<file path="config.mk">
export PLATFORM = asap7
export DESIGN_NAME = uart_rx_param
export DESIGN_NICKNAME = d
export VERILOG_FILES = /design/src/rtl/uart_rx_param.sv
export SDC_FILE = /design/constraint.sdc
export NUM_CORES = 1
export LEC_CHECK = 0
export BUFFER_PORTS_ARGS = -buffer_cell BUFx4_ASAP7_75t_R
export CAP_MARGIN = 10
export CORE_UTILIZATION = 32
export CORNER = BC
export DETAILED_ROUTE_END_ITERATION = 12
export GPL_ROUTABILITY_DRIVEN = 1
export PLACE_DENSITY = 0.57
export SLEW_MARGIN = 30
export SYNTH_ARGS = -nofsm -noshare
export SYNTH_HDL_FRONTEND = slang
export SYNTH_SLANG_ARGS = --single-unit
</file>
<file path="constraint.sdc">
# times in ps, capacitances in fF
create_clock -name clk -period 304 [get_ports clk]
set_input_delay 76 -clock clk [delete_from_list [all_inputs] [get_ports clk]]
set_output_delay 76 -clock clk [all_outputs]
set_load 3 [all_outputs]
</file>
<file path="src/rtl/uart_rx_param.sv">
// UART receiver, parameterised data width, 3-sample majority voting,
// optional parity, one or two stop bits, break and overrun detection.
//
// Ports:
//   clk, rst        : single clock, asynchronous active-high reset
//   RX_IN           : serial line (idle high, asynchronous to clk)
//   prescale        : clk cycles per bit, latched at start of frame
//   PAR_EN, PAR_TYP : parity enable, 0 = even / 1 = odd
//   TWO_STOP        : 1 = two stop bits
//   rx_ready        : consumer accepts the presented word
//   P_DATA          : received word, LSB first on the line
//   data_valid      : P_DATA and error flags valid, held until accepted
//   parity_error    : parity mismatch for the presented word
//   stop_error      : a stop bit was sampled low for the presented word
//   overrun_error   : one-cycle pulse, frame lost because word not taken
//   break_det       : one-cycle pulse, break condition seen
//   busy            : receiver not idle
module uart_rx_param #(
    parameter int DATA_W     = 8,
    parameter int PRESCALE_W = 6
) (
    input  logic                  clk,
    input  logic                  rst,
    input  logic                  RX_IN,
    input  logic [PRESCALE_W-1:0] prescale,
    input  logic                  PAR_EN,
    input  logic                  PAR_TYP,
    input  logic                  TWO_STOP,
    input  logic                  rx_ready,
    output logic [DATA_W-1:0]     P_DATA,
    output logic                  data_valid,
    output logic                  parity_error,
    output logic                  stop_error,
    output logic                  overrun_error,
    output logic                  break_det,
    output logic                  busy
);

    typedef enum logic [2:0] {
        IDLE,
        START,
        DATA,
        PARITY,
        STOP,
        WAIT_IDLE
    } state_t;

    localparam int BIT_W = 4;
    localparam logic [PRESCALE_W-1:0] ONE = 1;

    state_t state_q, state_d;

    logic sync1_q, sync2_q;
    logic line;

    logic [PRESCALE_W-1:0] edge_q, edge_d;
    logic [PRESCALE_W-1:0] ps_q, ps_d;
    logic [BIT_W-1:0]      bit_q, bit_d;
    logic [1:0]            vote_q, vote_d;
    logic [DATA_W-1:0]     shift_q, shift_d;

    logic par_en_q, par_en_d;
    logic par_typ_q, par_typ_d;
    logic two_stop_q, two_stop_d;
    logic par_bit_q, par_bit_d;
    logic stop_low_q, stop_low_d;

    logic [DATA_W-1:0] p_data_q, p_data_d;
    logic dv_q, dv_d;
    logic perr_q, perr_d;
    logic serr_q, serr_d;
    logic ovr_q, ovr_d;
    logic brk_q, brk_d;

    logic [PRESCALE_W-1:0] mid, mid_m1, mid_p1, last;
    logic [1:0] vote_sum;
    logic       maj;
    logic       at_mid_p1, at_last, sampling;
    logic       done;
    logic       stop_bad, is_brk;

    assign line = sync2_q;

    // Sample points around the bit centre; the third sample is used
    // combinationally together with the two already counted.
    assign mid       = ps_q >> 1;
    assign mid_m1    = mid - ONE;
    assign mid_p1    = mid + ONE;
    assign last      = ps_q - ONE;
    assign at_mid_p1 = (edge_q == mid_p1);
    assign at_last   = (edge_q == last);
    assign sampling  = (edge_q == mid_m1) || (edge_q == mid);
    assign vote_sum  = vote_q + {1'b0, line};
    assign maj       = vote_sum[1];

    assign stop_bad = stop_low_q | ~maj;
    assign is_brk   = (shift_q == '0)
                   && (!par_en_q || !par_bit_q)
                   && !maj
                   && (!two_stop_q || stop_low_q);

    always_comb begin
        state_d    = state_q;
        edge_d     = at_last ? '0 : edge_q + ONE;
        bit_d      = at_last ? bit_q + 1'b1 : bit_q;
        vote_d     = at_last ? 2'd0 : (sampling ? vote_sum : vote_q);
        ps_d       = ps_q;
        shift_d    = shift_q;
        par_en_d   = par_en_q;
        par_typ_d  = par_typ_q;
        two_stop_d = two_stop_q;
        par_bit_d  = par_bit_q;
        stop_low_d = stop_low_q;
        p_data_d   = p_data_q;
        dv_d       = dv_q & ~rx_ready;
        perr_d     = perr_q;
        serr_d     = serr_q;
        ovr_d      = 1'b0;
        brk_d      = 1'b0;
        done       = 1'b0;

        case (state_q)
            IDLE: begin
                edge_d = '0;
                bit_d  = '0;
                vote_d = 2'd0;
                if (!line) begin
                    state_d    = START;
                    ps_d       = prescale;
                    par_en_d   = PAR_EN;
                    par_typ_d  = PAR_TYP;
                    two_stop_d = TWO_STOP;
                    stop_low_d = 1'b0;
                    par_bit_d  = 1'b0;
                end
            end
            START: begin
                // Glitch check wins when mid+1 and the last edge coincide.
                if (at_mid_p1 && maj) begin
                    state_d = IDLE;
                    edge_d  = '0;
                    bit_d   = '0;
                    vote_d  = 2'd0;
                end else if (at_last) begin
                    state_d = DATA;
                    bit_d   = '0;
                end
            end
            DATA: begin
                if (at_mid_p1) begin
                    shift_d = {maj, shift_q[DATA_W-1:1]};
                end
                if (at_last && bit_q == BIT_W'(DATA_W - 1)) begin
                    state_d = par_en_q ? PARITY : STOP;
                    bit_d   = '0;
                end
            end
            PARITY: begin
                if (at_mid_p1) begin
                    par_bit_d = maj;
                end
                if (at_last) begin
                    state_d = STOP;
                    bit_d   = '0;
                end
            end
            STOP: begin
                if (at_mid_p1) begin
                    if (two_stop_q && bit_q == '0) begin
                        stop_low_d = ~maj;
                    end else begin
                        done = 1'b1;
                    end
                end
            end
            WAIT_IDLE: begin
                edge_d = '0;
                bit_d  = '0;
                vote_d = 2'd0;
                if (line) begin
                    state_d = IDLE;
                end
            end
            default: begin
                state_d = IDLE;
                edge_d  = '0;
                bit_d   = '0;
                vote_d  = 2'd0;
            end
        endcase

        // Frame completes mid final stop bit so a following start
        // edge is not missed.
        if (done) begin
            edge_d = '0;
            bit_d  = '0;
            vote_d = 2'd0;
            if (is_brk) begin
                brk_d   = 1'b1;
                state_d = WAIT_IDLE;
            end else begin
                state_d = stop_bad ? WAIT_IDLE : IDLE;
                if (dv_q && !rx_ready) begin
                    ovr_d = 1'b1;
                end else begin
                    p_data_d = shift_q;
                    perr_d   = par_en_q
                            && ((^shift_q ^ par_bit_q) != par_typ_q);
                    serr_d   = stop_bad;
                    dv_d     = 1'b1;
                end
            end
        end
    end

    always_ff @(posedge clk or posedge rst) begin
        if (rst) begin
            sync1_q    <= 1'b1;
            sync2_q    <= 1'b1;
            state_q    <= IDLE;
            edge_q     <= '0;
            bit_q      <= '0;
            vote_q     <= 2'd0;
            ps_q       <= '0;
            shift_q    <= '0;
            par_en_q   <= 1'b0;
            par_typ_q  <= 1'b0;
            two_stop_q <= 1'b0;
            par_bit_q  <= 1'b0;
            stop_low_q <= 1'b0;
            p_data_q   <= '0;
            dv_q       <= 1'b0;
            perr_q     <= 1'b0;
            serr_q     <= 1'b0;
            ovr_q      <= 1'b0;
            brk_q      <= 1'b0;
        end else begin
            sync1_q    <= RX_IN;
            sync2_q    <= sync1_q;
            state_q    <= state_d;
            edge_q     <= edge_d;
            bit_q      <= bit_d;
            vote_q     <= vote_d;
            ps_q       <= ps_d;
            shift_q    <= shift_d;
            par_en_q   <= par_en_d;
            par_typ_q  <= par_typ_d;
            two_stop_q <= two_stop_d;
            par_bit_q  <= par_bit_d;
            stop_low_q <= stop_low_d;
            p_data_q   <= p_data_d;
            dv_q       <= dv_d;
            perr_q     <= perr_d;
            serr_q     <= serr_d;
            ovr_q      <= ovr_d;
            brk_q      <= brk_d;
        end
    end

    assign P_DATA        = p_data_q;
    assign data_valid    = dv_q;
    assign parity_error  = perr_q;
    assign stop_error    = serr_q;
    assign overrun_error = ovr_q;
    assign break_det     = brk_q;
    assign busy          = (state_q != IDLE);

endmodule

</file>
* Yosys cells after proc, flatten, opt, wreduce, memory -nomap -nowiden
Index checks and enable logic that the tools add are counted.
Word-level totals: register bits after elaboration 49, bits of input ports 13, output and inout port bits 14, word-level logic and storage cells 127
Cells by class: add/subtract/negate cells 6, eq/ne operators 21, mux-type cells 43, bitwise logic cells 8, reduce and logical (&&, ||, !) cells 30
Operators with widths (number):
- 2-to-1 mux 3 bit | 10
- 2-to-1 mux 4 bit | 5
- equality test 6 bit | 3
- 2-to-1 mux 6 bit | 3
- one-hot mux 3 bit (6 select lines) | 1
- one-hot mux 4 bit (4 select lines) | 1
- 2-to-1 mux 1 bit | 15
- != test 3 bit, second input constant | 4
- one-hot mux 6 bit (2 select lines) | 1
- != test 2 bit, second input constant | 5
- logical AND 1 bit | 8
- zero test 8 bit | 1
- 2-to-1 mux 2 bit | 4
- XOR reduction 8 bit | 1
- adder 5 x 1 -> 6 bit, second input constant | 1
- adder 6 x 1 -> 6 bit, second input constant | 1
- equality test 3 x 2 -> 1 bit, second input constant | 2
- equality test 3 bit, second input constant | 2
- equality test 6 x 5 -> 1 bit | 1
- AND reduction 3 bit | 2
- AND reduction 6 bit | 1
- subtractor 5 x 1 -> 6 bit, second input constant | 1
- subtractor 6 x 1 -> 6 bit, second input constant | 1
- zero test 1 bit | 5
- other kinds (20) | 29

* Longest topological paths before layout
Gate-level depths: netlist of run 1.
depth in word-level cells 8, depth in mapped cells 10, mapped depth without buffers 7

* Worst setup path after synthesis of run 1
OpenSTA, ideal clock, no wires.
path type register to register, start point register ps_q[2], end point register state_q[0], setup time 14.7 ps, arrival time 252.2 ps, data required time 289.3 ps, slack 37.2 ps, stages on the path, launching flop included 10, buffers on the path 2, clock period less this slack 266.8 ps, cell sequence DFFASRHQNx1 > BUFx4f > BUFx2 > AND5x1 > XNOR2x2 > OR3x1 > OR5x1 > AOI22x1 > AO21x1 > OA21x2
On the way: cells in the longest elaborated chain, start to end 6
Ends and longest elaborated chain:
- start: declaration | line 57 | logic [PRESCALE_W-1:0] ps_q, ps_d;
- start signal: assignment | line 244 | ps_q <= ps_d;
- adder 5 x 1 -> 6 bit | line 88 | assign mid_p1 = mid + ONE;
- equality test 6 bit | line 90 | assign at_mid_p1 = (edge_q == mid_p1);
- 2-to-1 mux 1 bit or logical AND 1 bit (tied branches) | line 168, 139
- 2-to-1 mux 1 bit or 2-to-1 mux 3 bit (tied branches) | line 122, 139
- != test 4 bit (no source line) (tied with other cells)
- AND reduction 6 bit (no source line) or 2-to-1 mux 3 bit (tied branches)
- end signal: assignment | line 240 | state_q <= state_d;
- end: declaration | line 51 | state_t state_q, state_d;
Parallel ways exist; a longest one is shown, timed or not. A chain may end at the register's enable or synchronous reset.

* Worst setup path after layout of run 1
start point register ps_q[1], end point register serr_q (netlist: stop_error)
On the way: cells in the longest elaborated chain, start to end 5
Ends and longest elaborated chain:
- adder 5 x 1 -> 6 bit | line 88
- equality test 6 bit | line 90
- 2-to-1 mux 1 bit | line 168 | if (at_mid_p1) begin
- 2-to-1 mux 1 bit | line 122 | case (state_q)
- AND reduction 3 bit (no source line)
- end signal: assignment | line 254 | serr_q <= serr_d;
- end: declaration | line 71 | logic serr_q, serr_d;
Every way passes these cells.

==> reports/results.ini, run 1 <==
[run]
drv_cap = 0

[layout]
drive_above_1_share = 0.3561
n_fill_cell = 706
multi_input_area_um2 = 24.99
seq_area_um2 = 18.57
fin_nets = 422
finalNonFillerCells = 498
area_growth_pct = 17.08
diodes = 0

[logic_synthesis]
synth_area_um2 = 47.04
synth_cell_types = 36
synthCells = 333
avgSynthCellArea_um2 = 0.1412
synth_area_leaders = DFFASRHQNx1 39%, XNOR2x2 7.2%, OA21x2 5.9%, AOI21x1 4.2%, AO21x1 3.9%
yosysTopAreaCell = DFFASRHQNx1
synth_seq_cells = 49
ys.warnings.count = 1
synth_seq_area_share = 0.3949
synth_top_area_frac = 0.3949

[critical_path]
crit_top_cell = OA21x2
path_max_fanout = 11
rrSetupSlack_ps = 17
reg2reg_from = ps_q[1]
critPathSlowestCell = DFFASRHQNx1
critPathLaunchType = flop
worstSetupPathType = flop to flop
timing.rr.end = stop_error
crit_path_end = stop_error
ff2ff_path_depth = 9
required_ps = 336
cp_num_buf_inv = 2
cp-startpoint = ps_q[1]
crit_family = simple AND/OR/NAND/NOR gates
cpPeakStageDelay_ps = 63
path_cells = BUFx6f > OA21x2 > OR4x2 > AND3x1 > OR3x1 > BUFx3 > NOR3x1 > OA21x2 > OA21x2
cp-end-kind = flop
path_depth = 9
critPathArrivalTime_ps = 319

[die]
die_area_um2 = 199.5
start_util = 0.3273
die_h_um = 14.12
pin_count = 27
core_area_um2 = 143.7
std_cell_rows = 44
chipWidth_um = 14.12

[timing]
setup_viol_count_final = 0
fin_crit_ps = 287.4
fin_setup_tns_ps = 0
fmax_mhz = 3480
slew_headroom = 0.6872
rsz0062_at_grt = false
final_hold_viol_count = 0
slew_violations = 0
clock-skew-final_ps = 2.865
worst_pin_slew_ps = 100.1
finalCritPeriodShare = 0.9454

[grt]
grt_pass1_wl_mm = 1.407
grt_pass1_vias = 2894
grt.total_usage = 0.05544
grt_overflow = 0
grt_max_degree = 50

[hold_path]
hold_path_class = flop to flop

[detailed_routing]
wire_per_inst_um = 1.737
final_antenna_net_count = 0
first_iter_violations = 78
firstDrtPassIters = 4
via_per_inst = 6.299
routed_wirelength_um = 865
detailroute.via_count = 3137
route.detailed.drc = 0

[power]
switching_share = 0.3990
power_density_nw_per_um2 = 27040
irDropWorstVdd_mv = 5.196
p_int_uw = 894.9
p_seq_frac = 0.282
p_leak_nw = 30.50
p_comb_frac = 0.615
clkPwrFrac = 0.103
p_sw_uw = 594.2

[clock_tree]
cts.sinks = 49
postCtsSetupBuffers = 0
cts_hold_buf = 0
cts.clk_slew.worst_paths_ps = 22
insertion_delay_ps = 45
root_buffer = BUFx4
cts_tree = done
cts_resized = 0
cts_max_level = 2
clock_path_buffers = 2
cts_buffers = 5

[placed_design]
portBuffers = 26
dp_hpwl_um = 670
placedCellCount = 490
gp_congestion = 0.5476

[run_status]
outcome = finished, final reports clean

-- metal layers --
metal	part of all wire	vias to the layer above	wire, um	GRT usage
M7	0	-	0	0
M6	0	0	0	0
M5	0.020	0	17	0.01415
M4	0.064	18	55	0.01599
M3	0.51	126	441	0.1154
M2	0.41	1751	351	0.1235
M1	-	1242	-	-
-- how the worst min path moves through the flow --
stage | end | slack [ps] | from | cells past startpoint
after CTS | line | 31 | sync1_q | 1
after global placement | line | 31 | sync1_q | 1
after global routing | sync1_q | 30 | RX_IN | 1
final | line | 31 | sync1_q | 1
after floorplan | line | 31 | sync1_q | 1
after detailed placement | line | 31 | sync1_q | 1
-- worst register-to-register path, stage by stage, from the launching register on --
cell and delay [ps]:
DFFASRHQNx1 63, BUFx6f 25, OA21x2 21, OR4x2 31
AND3x1 19, OR3x1 27, BUFx3 21, NOR3x1 15
OA21x2 33, OA21x2 22
-- cells in the mapped netlist --
| cell | n |
|---|---|
| NAND2x1 | 16 |
| OAI21x1 | 4 |
| NOR2x1 | 9 |
| OR3x2 | 3 |
| XOR2x2 | 8 |
| AO31x2 | 1 |
| NAND3x1 | 1 |
| BUFx2 | 11 |
| OA31x2 | 1 |
| OA211x2 | 5 |
| AOI21x1 | 17 |
| BUFx4f | 1 |
| BUFx3 | 4 |
| INVx1 | 36 |
| OR4x1 | 5 |
| OR2x2 | 6 |
| AO32x1 | 2 |
| TIEHIx1 | 1 |
| AND4x2 | 2 |
| OR4x2 | 2 |
| AOI211x1 | 2 |
| OR5x1 | 5 |
| XNOR2x2 | 21 |
| AO221x1 | 2 |
| OR3x1 | 7 |
| AND4x1 | 8 |
| DFFASRHQNx1 | 49 |
| OR2x4 | 1 |
| AND2x2 | 20 |
| NOR3x1 | 6 |
| AOI22x1 | 2 |
| BUFx6f | 4 |
| AO21x1 | 21 |
| AND5x1 | 3 |
| AND3x1 | 20 |
| OA21x2 | 27 |
-- cells by family (layout without fill, tap and decap cells) --
| family | count (synthesis) | count (layout) | synth area share |
|---|---|---|---|
| flip-flops | 49 | 49 | 0.3949 |
| AND/OR/NAND/NOR | 114 | 114 | 0.2359 |
| buffers and inverters | 56 | 85 | 0.07285 |
| XOR/XNOR | 29 | 29 | 0.09888 |
| AO/OA/AOI/OAI | 84 | 84 | 0.1965 |
| other | 1 | 49 | 0.0009299 |
-- power by group through the flow --
stage	combinational (mW)	sequential, mW	clock, mW
3_5_place_dp	0.916	0.427	0
6_report	0.915	0.421	0.153
3_3_place_gp	0.912	0.428	0
4_1_cts	0.917	0.420	0.157
5_1_grt	0.952	0.428	0.164
2_1_floorplan	0.827	0.396	0
-- layout make-up --
class,count,area share
Tap cell,88,0.04660
Multi-Input combinational cell,227,0.4538
Inverter,36,0.02859
Timing Repair Buffer,41,0.07413
Sequential cell,49,0.3373
Clock buffer,6,0.01350
Tie cell,49,0.03892
Clock inverter,2,0.007149
-- registers in the layout (all words and copies together), names as in the netlist, 2 cells and up --
register  cells
P_DATA        8
bit_q         4
edge_q        6
ps_q          6
shift_q       8
state_q       3
vote_q        2
-- stage by stage --
stage / worst slack, ps / hold slack (ps) / instance area, um2 / power, mW / util
after global routing: 9.662 / 30.39 / 55.07 / 1.544 / 0.3832
after floorplan: 37.18 / 30.83 / 49.13 / 1.223 / -
after global placement: 24.14 / 31.14 / 53.93 / 1.340 / 0.3753
after detailed placement: 20.21 / 31.28 / 53.93 / 1.344 / 0.3753
final: 16.61 / 31.00 / 55.07 / 1.489 / 0.3832
after CTS: 17.61 / 31.48 / 55.07 / 1.494 / 0.3832
-- placed cells by master (no fill, tap or decap), types with 2 or more instances in the layout --
cell type | netlist | routed
OAI21x1 | 4 | 4
AO32x1 | 2 | 2
AND4x1 | 8 | 8
OA211x2 | 5 | 5
INVx1 | 36 | 36
AOI21x1 | 17 | 17
BUFx3 | 4 | 13
AOI22x1 | 2 | 2
OA21x2 | 27 | 27
OR4x1 | 5 | 5
OR2x2 | 6 | 6
BUFx4 | 0 | 31
XOR2x2 | 8 | 8
NOR2x1 | 9 | 9
XNOR2x2 | 21 | 21
AND3x1 | 20 | 20
NAND2x1 | 16 | 16
AO221x1 | 2 | 2
AND2x2 | 20 | 20
BUFx6f | 4 | 2
AND5x1 | 3 | 3
TIEHIx1 | 1 | 49
OR3x2 | 3 | 3
AO21x1 | 21 | 21
AND4x2 | 2 | 2
OR4x2 | 2 | 2
OR5x1 | 5 | 5
AOI211x1 | 2 | 2
OR3x1 | 7 | 7
DFFASRHQNx1 | 49 | 49
NOR3x1 | 6 | 6
Note: power is estimated with default switching activity, not from simulation.
==> inputs of run 2 (changes only) <==
==> constraint.sdc (replaced) <==
# times in ps, capacitances in fF
create_clock -name clk -period 304 [get_ports clk]
set_input_delay 30.4 -clock clk [delete_from_list [all_inputs] [get_ports clk]]
set_output_delay 30.4 -clock clk [all_outputs]
set_load 3 [all_outputs]
==> run 2 against run 1 <==
  * Via count grew 0.67%
  * Critical endpoint is now parity_error
  * Largest power group unchanged
  * Clock skew shrank 0.072 ps
  * Flip-flop and latch count is the same
==> reports/results.ini, run 2 (same netlist as run 1, synthesis figures left out) <==
[critical_path]
cp_num_buf_inv = 2  ; unchanged
worstSetupPathType = flop to flop
critPathSlowestCell = DFFASRHQNx1
cpPeakStageDelay_ps = 63  ; about the same
path_depth = 9  ; unchanged
critPathLaunchType = flop
cp-end-kind = flop
crit_family = simple AND/OR/NAND/NOR gates
ff2ff_path_depth = 9  ; unchanged
required_ps = 337  ; about the same
critPathArrivalTime_ps = 322  ; +2 ps
path_cells = BUFx6f > OA21x2 > OR4x2 > AND3x1 > OR3x1 > BUFx3 > NOR3x1 > OA21x2 > OA21x2
crit_top_cell = OA21x2
path_max_fanout = 11  ; unchanged

[clock_tree]
postCtsSetupBuffers = 0  ; unchanged
cts_resized = 0  ; unchanged
cts_tree = done
insertion_delay_ps = 45  ; about the same
root_buffer = BUFx4
cts.sinks = 49  ; unchanged
cts_buffers = 5  ; unchanged
cts_max_level = 2  ; unchanged
clock_path_buffers = 2  ; unchanged
cts.clk_slew.worst_paths_ps = 22  ; about the same

[grt]
m3_usage = 0.1203  ; +0.004817
grt_pass1_wl_mm = 1.415  ; +0.57%
use_m2 = 0.1165  ; -0.007026
grt_pass1_vias = 2996  ; +3.5%
grt_use_m4 = 0.01700  ; +0.001012
grt_max_degree = 32  ; -36%
grt_overflow = 0  ; unchanged
grt.total_usage = 0.05584  ; +0.0003992
top_usage_layer = M3

[timing]
clock-skew-final_ps = 2.793  ; -0.07159 ps
fmax_mhz = 3470  ; -0.27%
final_hold_viol_count = 0  ; unchanged
setup_viol_count_final = 0  ; unchanged
slew_headroom = 0.5993  ; -0.08788
rsz0062_at_grt = false
fin_crit_ps = 288.2  ; +0.7871 ps
finalCritPeriodShare = 0.9480  ; +0.002589
slew_violations = 0  ; unchanged
fin_setup_tns_ps = 0  ; unchanged
worst_pin_slew_ps = 128.2  ; +28.12 ps

[detailed_routing]
first_iter_violations = 74  ; -5.1%
wire_per_inst_um = 1.727  ; -0.60%
via_per_inst = 6.303  ; about the same
detailroute.via_count = 3158  ; +0.67%
routed_wirelength_um = 865  ; unchanged
route.detailed.drc = 0  ; unchanged
final_antenna_net_count = 0  ; unchanged
firstDrtPassIters = 3  ; -1

[placed_design]
placedCellCount = 490  ; unchanged
gp_congestion = 0.5529  ; +0.97%
dp_hpwl_um = 681.9  ; +1.8%
portBuffers = 26  ; unchanged

[layout]
n_fill_cell = 714  ; +1.1%
layout_common_cells = 49 x DFFASRHQNx1, 49 x TIEHIx1, 36 x INVx1
finalNonFillerCells = 501  ; +0.60%
fin_nets = 425  ; +0.71%
diodes = 0  ; unchanged
drive_above_1_share = 0.3608  ; +0.004677
area_growth_pct = 17.55

[power]
p_seq_frac = 0.283  ; about the same
p_int_uw = 895.5  ; about the same
p_comb_frac = 0.614  ; about the same
irDropWorstVdd_mv = 5.082  ; -2.2%
clkPwrFrac = 0.104  ; about the same
switching_share = 0.3983  ; -0.0007423
p_leak_nw = 30.63  ; +0.43%
p_sw_uw = 592.8  ; -0.24%
power_density_nw_per_um2 = 26920  ; -0.45%

[hold_path]
hold_path_class = input port to flop
whs_path_depth = 2  ; +1

[die]
core_area_um2 = 143.7  ; unchanged
std_cell_rows = 44  ; unchanged
pin_count = 27  ; unchanged
start_util = 0.3273  ; unchanged
chipWidth_um = 14.12  ; unchanged
die_h_um = 14.12  ; unchanged
die_area_um2 = 199.5  ; unchanged

[run_status]
outcome = finished, final reports clean

[run]
drv_cap = 0  ; unchanged

-- run 2: cell types whose count changed in the layout (fill, tap and decap cells not counted) --
cell	before	now
BUFx2	0	3
-- run 2: repair_timing --
item | CTS | global route
hold buffers | 2 | 1
hold endpoints to repair | 1 | 1
endpoints found under the setup margin | 0 | 0
-- run 2: layout make-up --
type                       instances  area (um2)  area share
clock buffer                       6      0.7436     0.01345
clock inverter                     2      0.3937    0.007120
inverter                          36       1.575     0.02848
multi-input combinational        227       24.99      0.4520
sequential                        49       18.57      0.3360
tap                               88       2.566     0.04641
tie                               49       2.143     0.03877
timing repair buffer              44       4.301     0.07780
-- run 2: routing by layer --
layer,wire length [um],up-vias,part of all wire
M1,-,1248,-
M2,341,1776,0.39
M3,450,118,0.52
M4,54,16,0.062
M5,19,0,0.022
M6,0,0,0
M7,0,-,0
-- run 2: metrics by stage --
step	setup WS [ps]	area [um2]	util	power (mW)	hold WS [ps]
final	15.82	55.29	0.3847	1.488	2.173
after global routing	8.936	55.29	0.3847	1.544	0.02012
after CTS	17.04	55.21	0.3842	1.497	1.165
after detailed placement	19.34	53.93	0.3753	1.344	31.27
after global placement	23.87	53.93	0.3753	1.340	31.15
after floorplan	37.18	49.13	-	1.223	20.43
-- run 2: power by group through the flow --
stage / sequential [mW] / clock, mW / combinational (mW)
finish: 0.421 / 0.154 / 0.913
global route: 0.428 / 0.165 / 0.952
CTS: 0.422 / 0.158 / 0.918
detailed placement: 0.428 / 0 / 0.916
global placement: 0.428 / 0 / 0.912
floorplan: 0.396 / 0 / 0.827
-- run 2: path summary, 6_finish.rpt --
| check | slack, ps | from | end |
|---|---|---|---|
| worst max-delay path | 16 | ps_q[1] | parity_error |
| worst min register to register | 31 | sync1_q | line |
| worst max register to register | 16 | ps_q[1] | parity_error |
| max in group asynchronous | 219 | rst | state_q[1] |
| worst min-delay path | 2 | prescale[0] | ps_q[0] |
| min in group asynchronous | 17 | rst | ps_q[3] |
==> inputs of run 3 (changes only) <==
Settings changed: BUFFER_PORTS_ARGS -buffer_cell BUFx4_ASAP7_75t_R to -buffer_cell BUFx2_ASAP7_75t_R.
==> run 3 against run 2 <==
  * Non-clock buffer count increased by 7
  * Die area did not move
  * Sequential power about the same
  * Clock skew up 0.49 ps
  * First-iteration DRC count grew 58%
  * Register-to-register slack worse by 2 ps
  * Maximum frequency shrank 0.67%
  * Core utilization is 0.52 points lower
  * Global-route usage decreased by 0.051 points
  * Wire length down 2.2%
  * Combinational power shrank 2.4%
  * Cell count rose by 1.4%
==> reports/results.ini, run 3 (same netlist as run 1, synthesis figures left out) <==
[run_status]
outcome = finished, final reports clean

[die]
die_h_um = 14.12  ; unchanged
std_cell_rows = 44  ; unchanged
start_util = 0.3273  ; unchanged
die_area_um2 = 199.5  ; unchanged
chipWidth_um = 14.12  ; unchanged
core_area_um2 = 143.7  ; unchanged
pin_count = 27  ; unchanged

[layout]
n_fill_cell = 707  ; -0.98%
seq_area_um2 = 18.57  ; unchanged
fin_nets = 432  ; +1.6%
layout_common_cells = 49 x DFFASRHQNx1, 49 x TIEHIx1, 37 x BUFx2
drive_above_1_share = 0.3714  ; +0.01065
area_growth_pct = 15.96
final_core_util = 0.3796  ; -0.005174
finalNonFillerCells = 508  ; +1.4%
multi_input_area_um2 = 24.99  ; unchanged
diodes = 0  ; unchanged

[timing]
fin_setup_tns_ps = 0  ; unchanged
slew_violations = 0  ; unchanged
worst_hold_slack_ps = 2.738  ; +0.5653 ps
slew_headroom = 0.7019  ; +0.1025
fin_crit_ps = 290.1  ; +1.947 ps
worst_pin_slew_ps = 95.40  ; -32.81 ps
setup_viol_count_final = 0  ; unchanged
fmax_mhz = 3447  ; -0.67%
final_hold_viol_count = 0  ; unchanged
rsz0062_at_grt = false
finalCritPeriodShare = 0.9544  ; +0.006405
clock-skew-final_ps = 3.286  ; +0.4923 ps

[critical_path]
critPathLaunchType = flop
critPathSlowestCell = DFFASRHQNx1
worstSetupPathType = flop to flop
cp-end-kind = flop
rrSetupSlack_ps = 14  ; -2 ps
crit_family = simple AND/OR/NAND/NOR gates
timing.rr.end = stop_error
cpPeakStageDelay_ps = 60  ; -3 ps
required_ps = 336  ; -2 ps
path_cells = OR4x1 > OR3x1 > OA211x2 > OR3x1 > BUFx3 > NOR3x1 > OA21x2 > OA21x2
reg2reg_from = ps_q[4]
ff2ff_path_depth = 8  ; -1
cp_num_buf_inv = 1  ; -1
path_max_fanout = 10  ; -1
critPathArrivalTime_ps = 322  ; about the same

[clock_tree]
cts.clk_slew.worst_paths_ps = 22  ; about the same
cts_tree = done
cts_resized = 0  ; unchanged
postCtsSetupBuffers = 0  ; unchanged
cts.sinks = 49  ; unchanged
insertion_delay_ps = 45  ; about the same
root_buffer = BUFx4
cts_buffers = 5  ; unchanged
clock_path_buffers = 2  ; unchanged
cts_max_level = 2  ; unchanged

[placed_design]
dp_hpwl_um = 659.6  ; -3.3%
placedCellCount = 489  ; -0.20%
gp_congestion = 0.5443  ; -1.6%
portBuffers = 26  ; unchanged

[run]
drv_cap = 0  ; unchanged

[power]
power_density_nw_per_um2 = 26480  ; -1.6%
irDropWorstVdd_mv = 4.713  ; -7.3%
finalPower_mw = 1.444  ; -3.0%
p_leak_nw = 29.26  ; -4.5%

[grt]
grt_pass1_vias = 3010  ; +0.47%
grt_overflow = 0  ; unchanged
grt_pass1_wl_mm = 1.421  ; +0.42%
grt.total_usage = 0.05533  ; -0.0005084
grt_max_degree = 36  ; +13%

[detailed_routing]
first_iter_violations = 117  ; +58%
firstDrtPassIters = 4  ; +1
detailroute.via_count = 3200  ; +1.3%
wire_per_inst_um = 1.665  ; -3.5%
via_per_inst = 6.299  ; about the same
final_antenna_net_count = 0  ; unchanged
routed_wirelength_um = 846  ; -2.2%
route.detailed.drc = 0  ; unchanged

[hold_path]
hold_path_class = input port to async pin

==> run 3: changes by cell type in the layout (fill, tap and decap cells not counted) <==
cell and change:
BUFx4 -26, INVx4 +1, CKINVDCx5p33 -1, BUFx3 +1, BUFx12 -1, BUFx2 +34
INVx5 +1, BUFx6f -2
==> run 3: worst reg2reg max path: stages, from the launching register on <==
cell and delay (ps):
DFFASRHQNx1 60, OR4x1 38, OR3x1 22, OA211x2 31
OR3x1 35, BUFx3 23, NOR3x1 13, OA21x2 32
OA21x2 22
==> run 3: layer usage <==
metal  vias up  GRT usage  wire length, um
M1        1262          -                -
M2        1787     0.1239              337
M3         131     0.1114              428
M4          20    0.01862               61
M5           0    0.01584               19
M6           0          0                0
M7           -          0                0
==> run 3: layout make-up <==
type	count	share of cell area
clock buffer	5	0.009356
clock inverter	3	0.004812
inverter	36	0.02887
multi-input combinational	227	0.4582
sequential	49	0.3406
tap	88	0.04705
tie	49	0.03929
timing repair buffer	51	0.07191
==> run 3: what timing repair did <==
item / 4_1_cts / 5_1_grt
hold buffers: 11 / 0
hold endpoints to repair: 10 / 0
endpoints found under the setup margin: 0 / 0
==> run 3: worst max path at each step <==
stage,from,cells past startpoint,end,slack [ps]
CTS,ps_q[4],8,stop_error,15
global route,ps_q[4],8,stop_error,7
detailed placement,ps_q[4],8,parity_error,19
finish,ps_q[4],8,stop_error,14
global placement,ps_q[4],8,parity_error,23
floorplan,ps_q[2],9,state_q[0],37
==> run 3: where the power goes <==
group | switching (mW) | internal (mW)
registers | 0.100 | 0.322
logic | 0.406 | 0.485
clock network | 0.0851 | 0.0464
total | 0.591 | 0.853
==> run 3: metrics by stage <==
step / worst slack (ps) / cell area, um2
6_report: 13.87 / 54.54
5_1_grt: 6.799 / 54.54
4_1_cts: 15.00 / 54.54
3_5_place_dp: 18.72 / 52.97
3_3_place_gp: 22.91 / 52.97
2_1_floorplan: 37.18 / 49.13
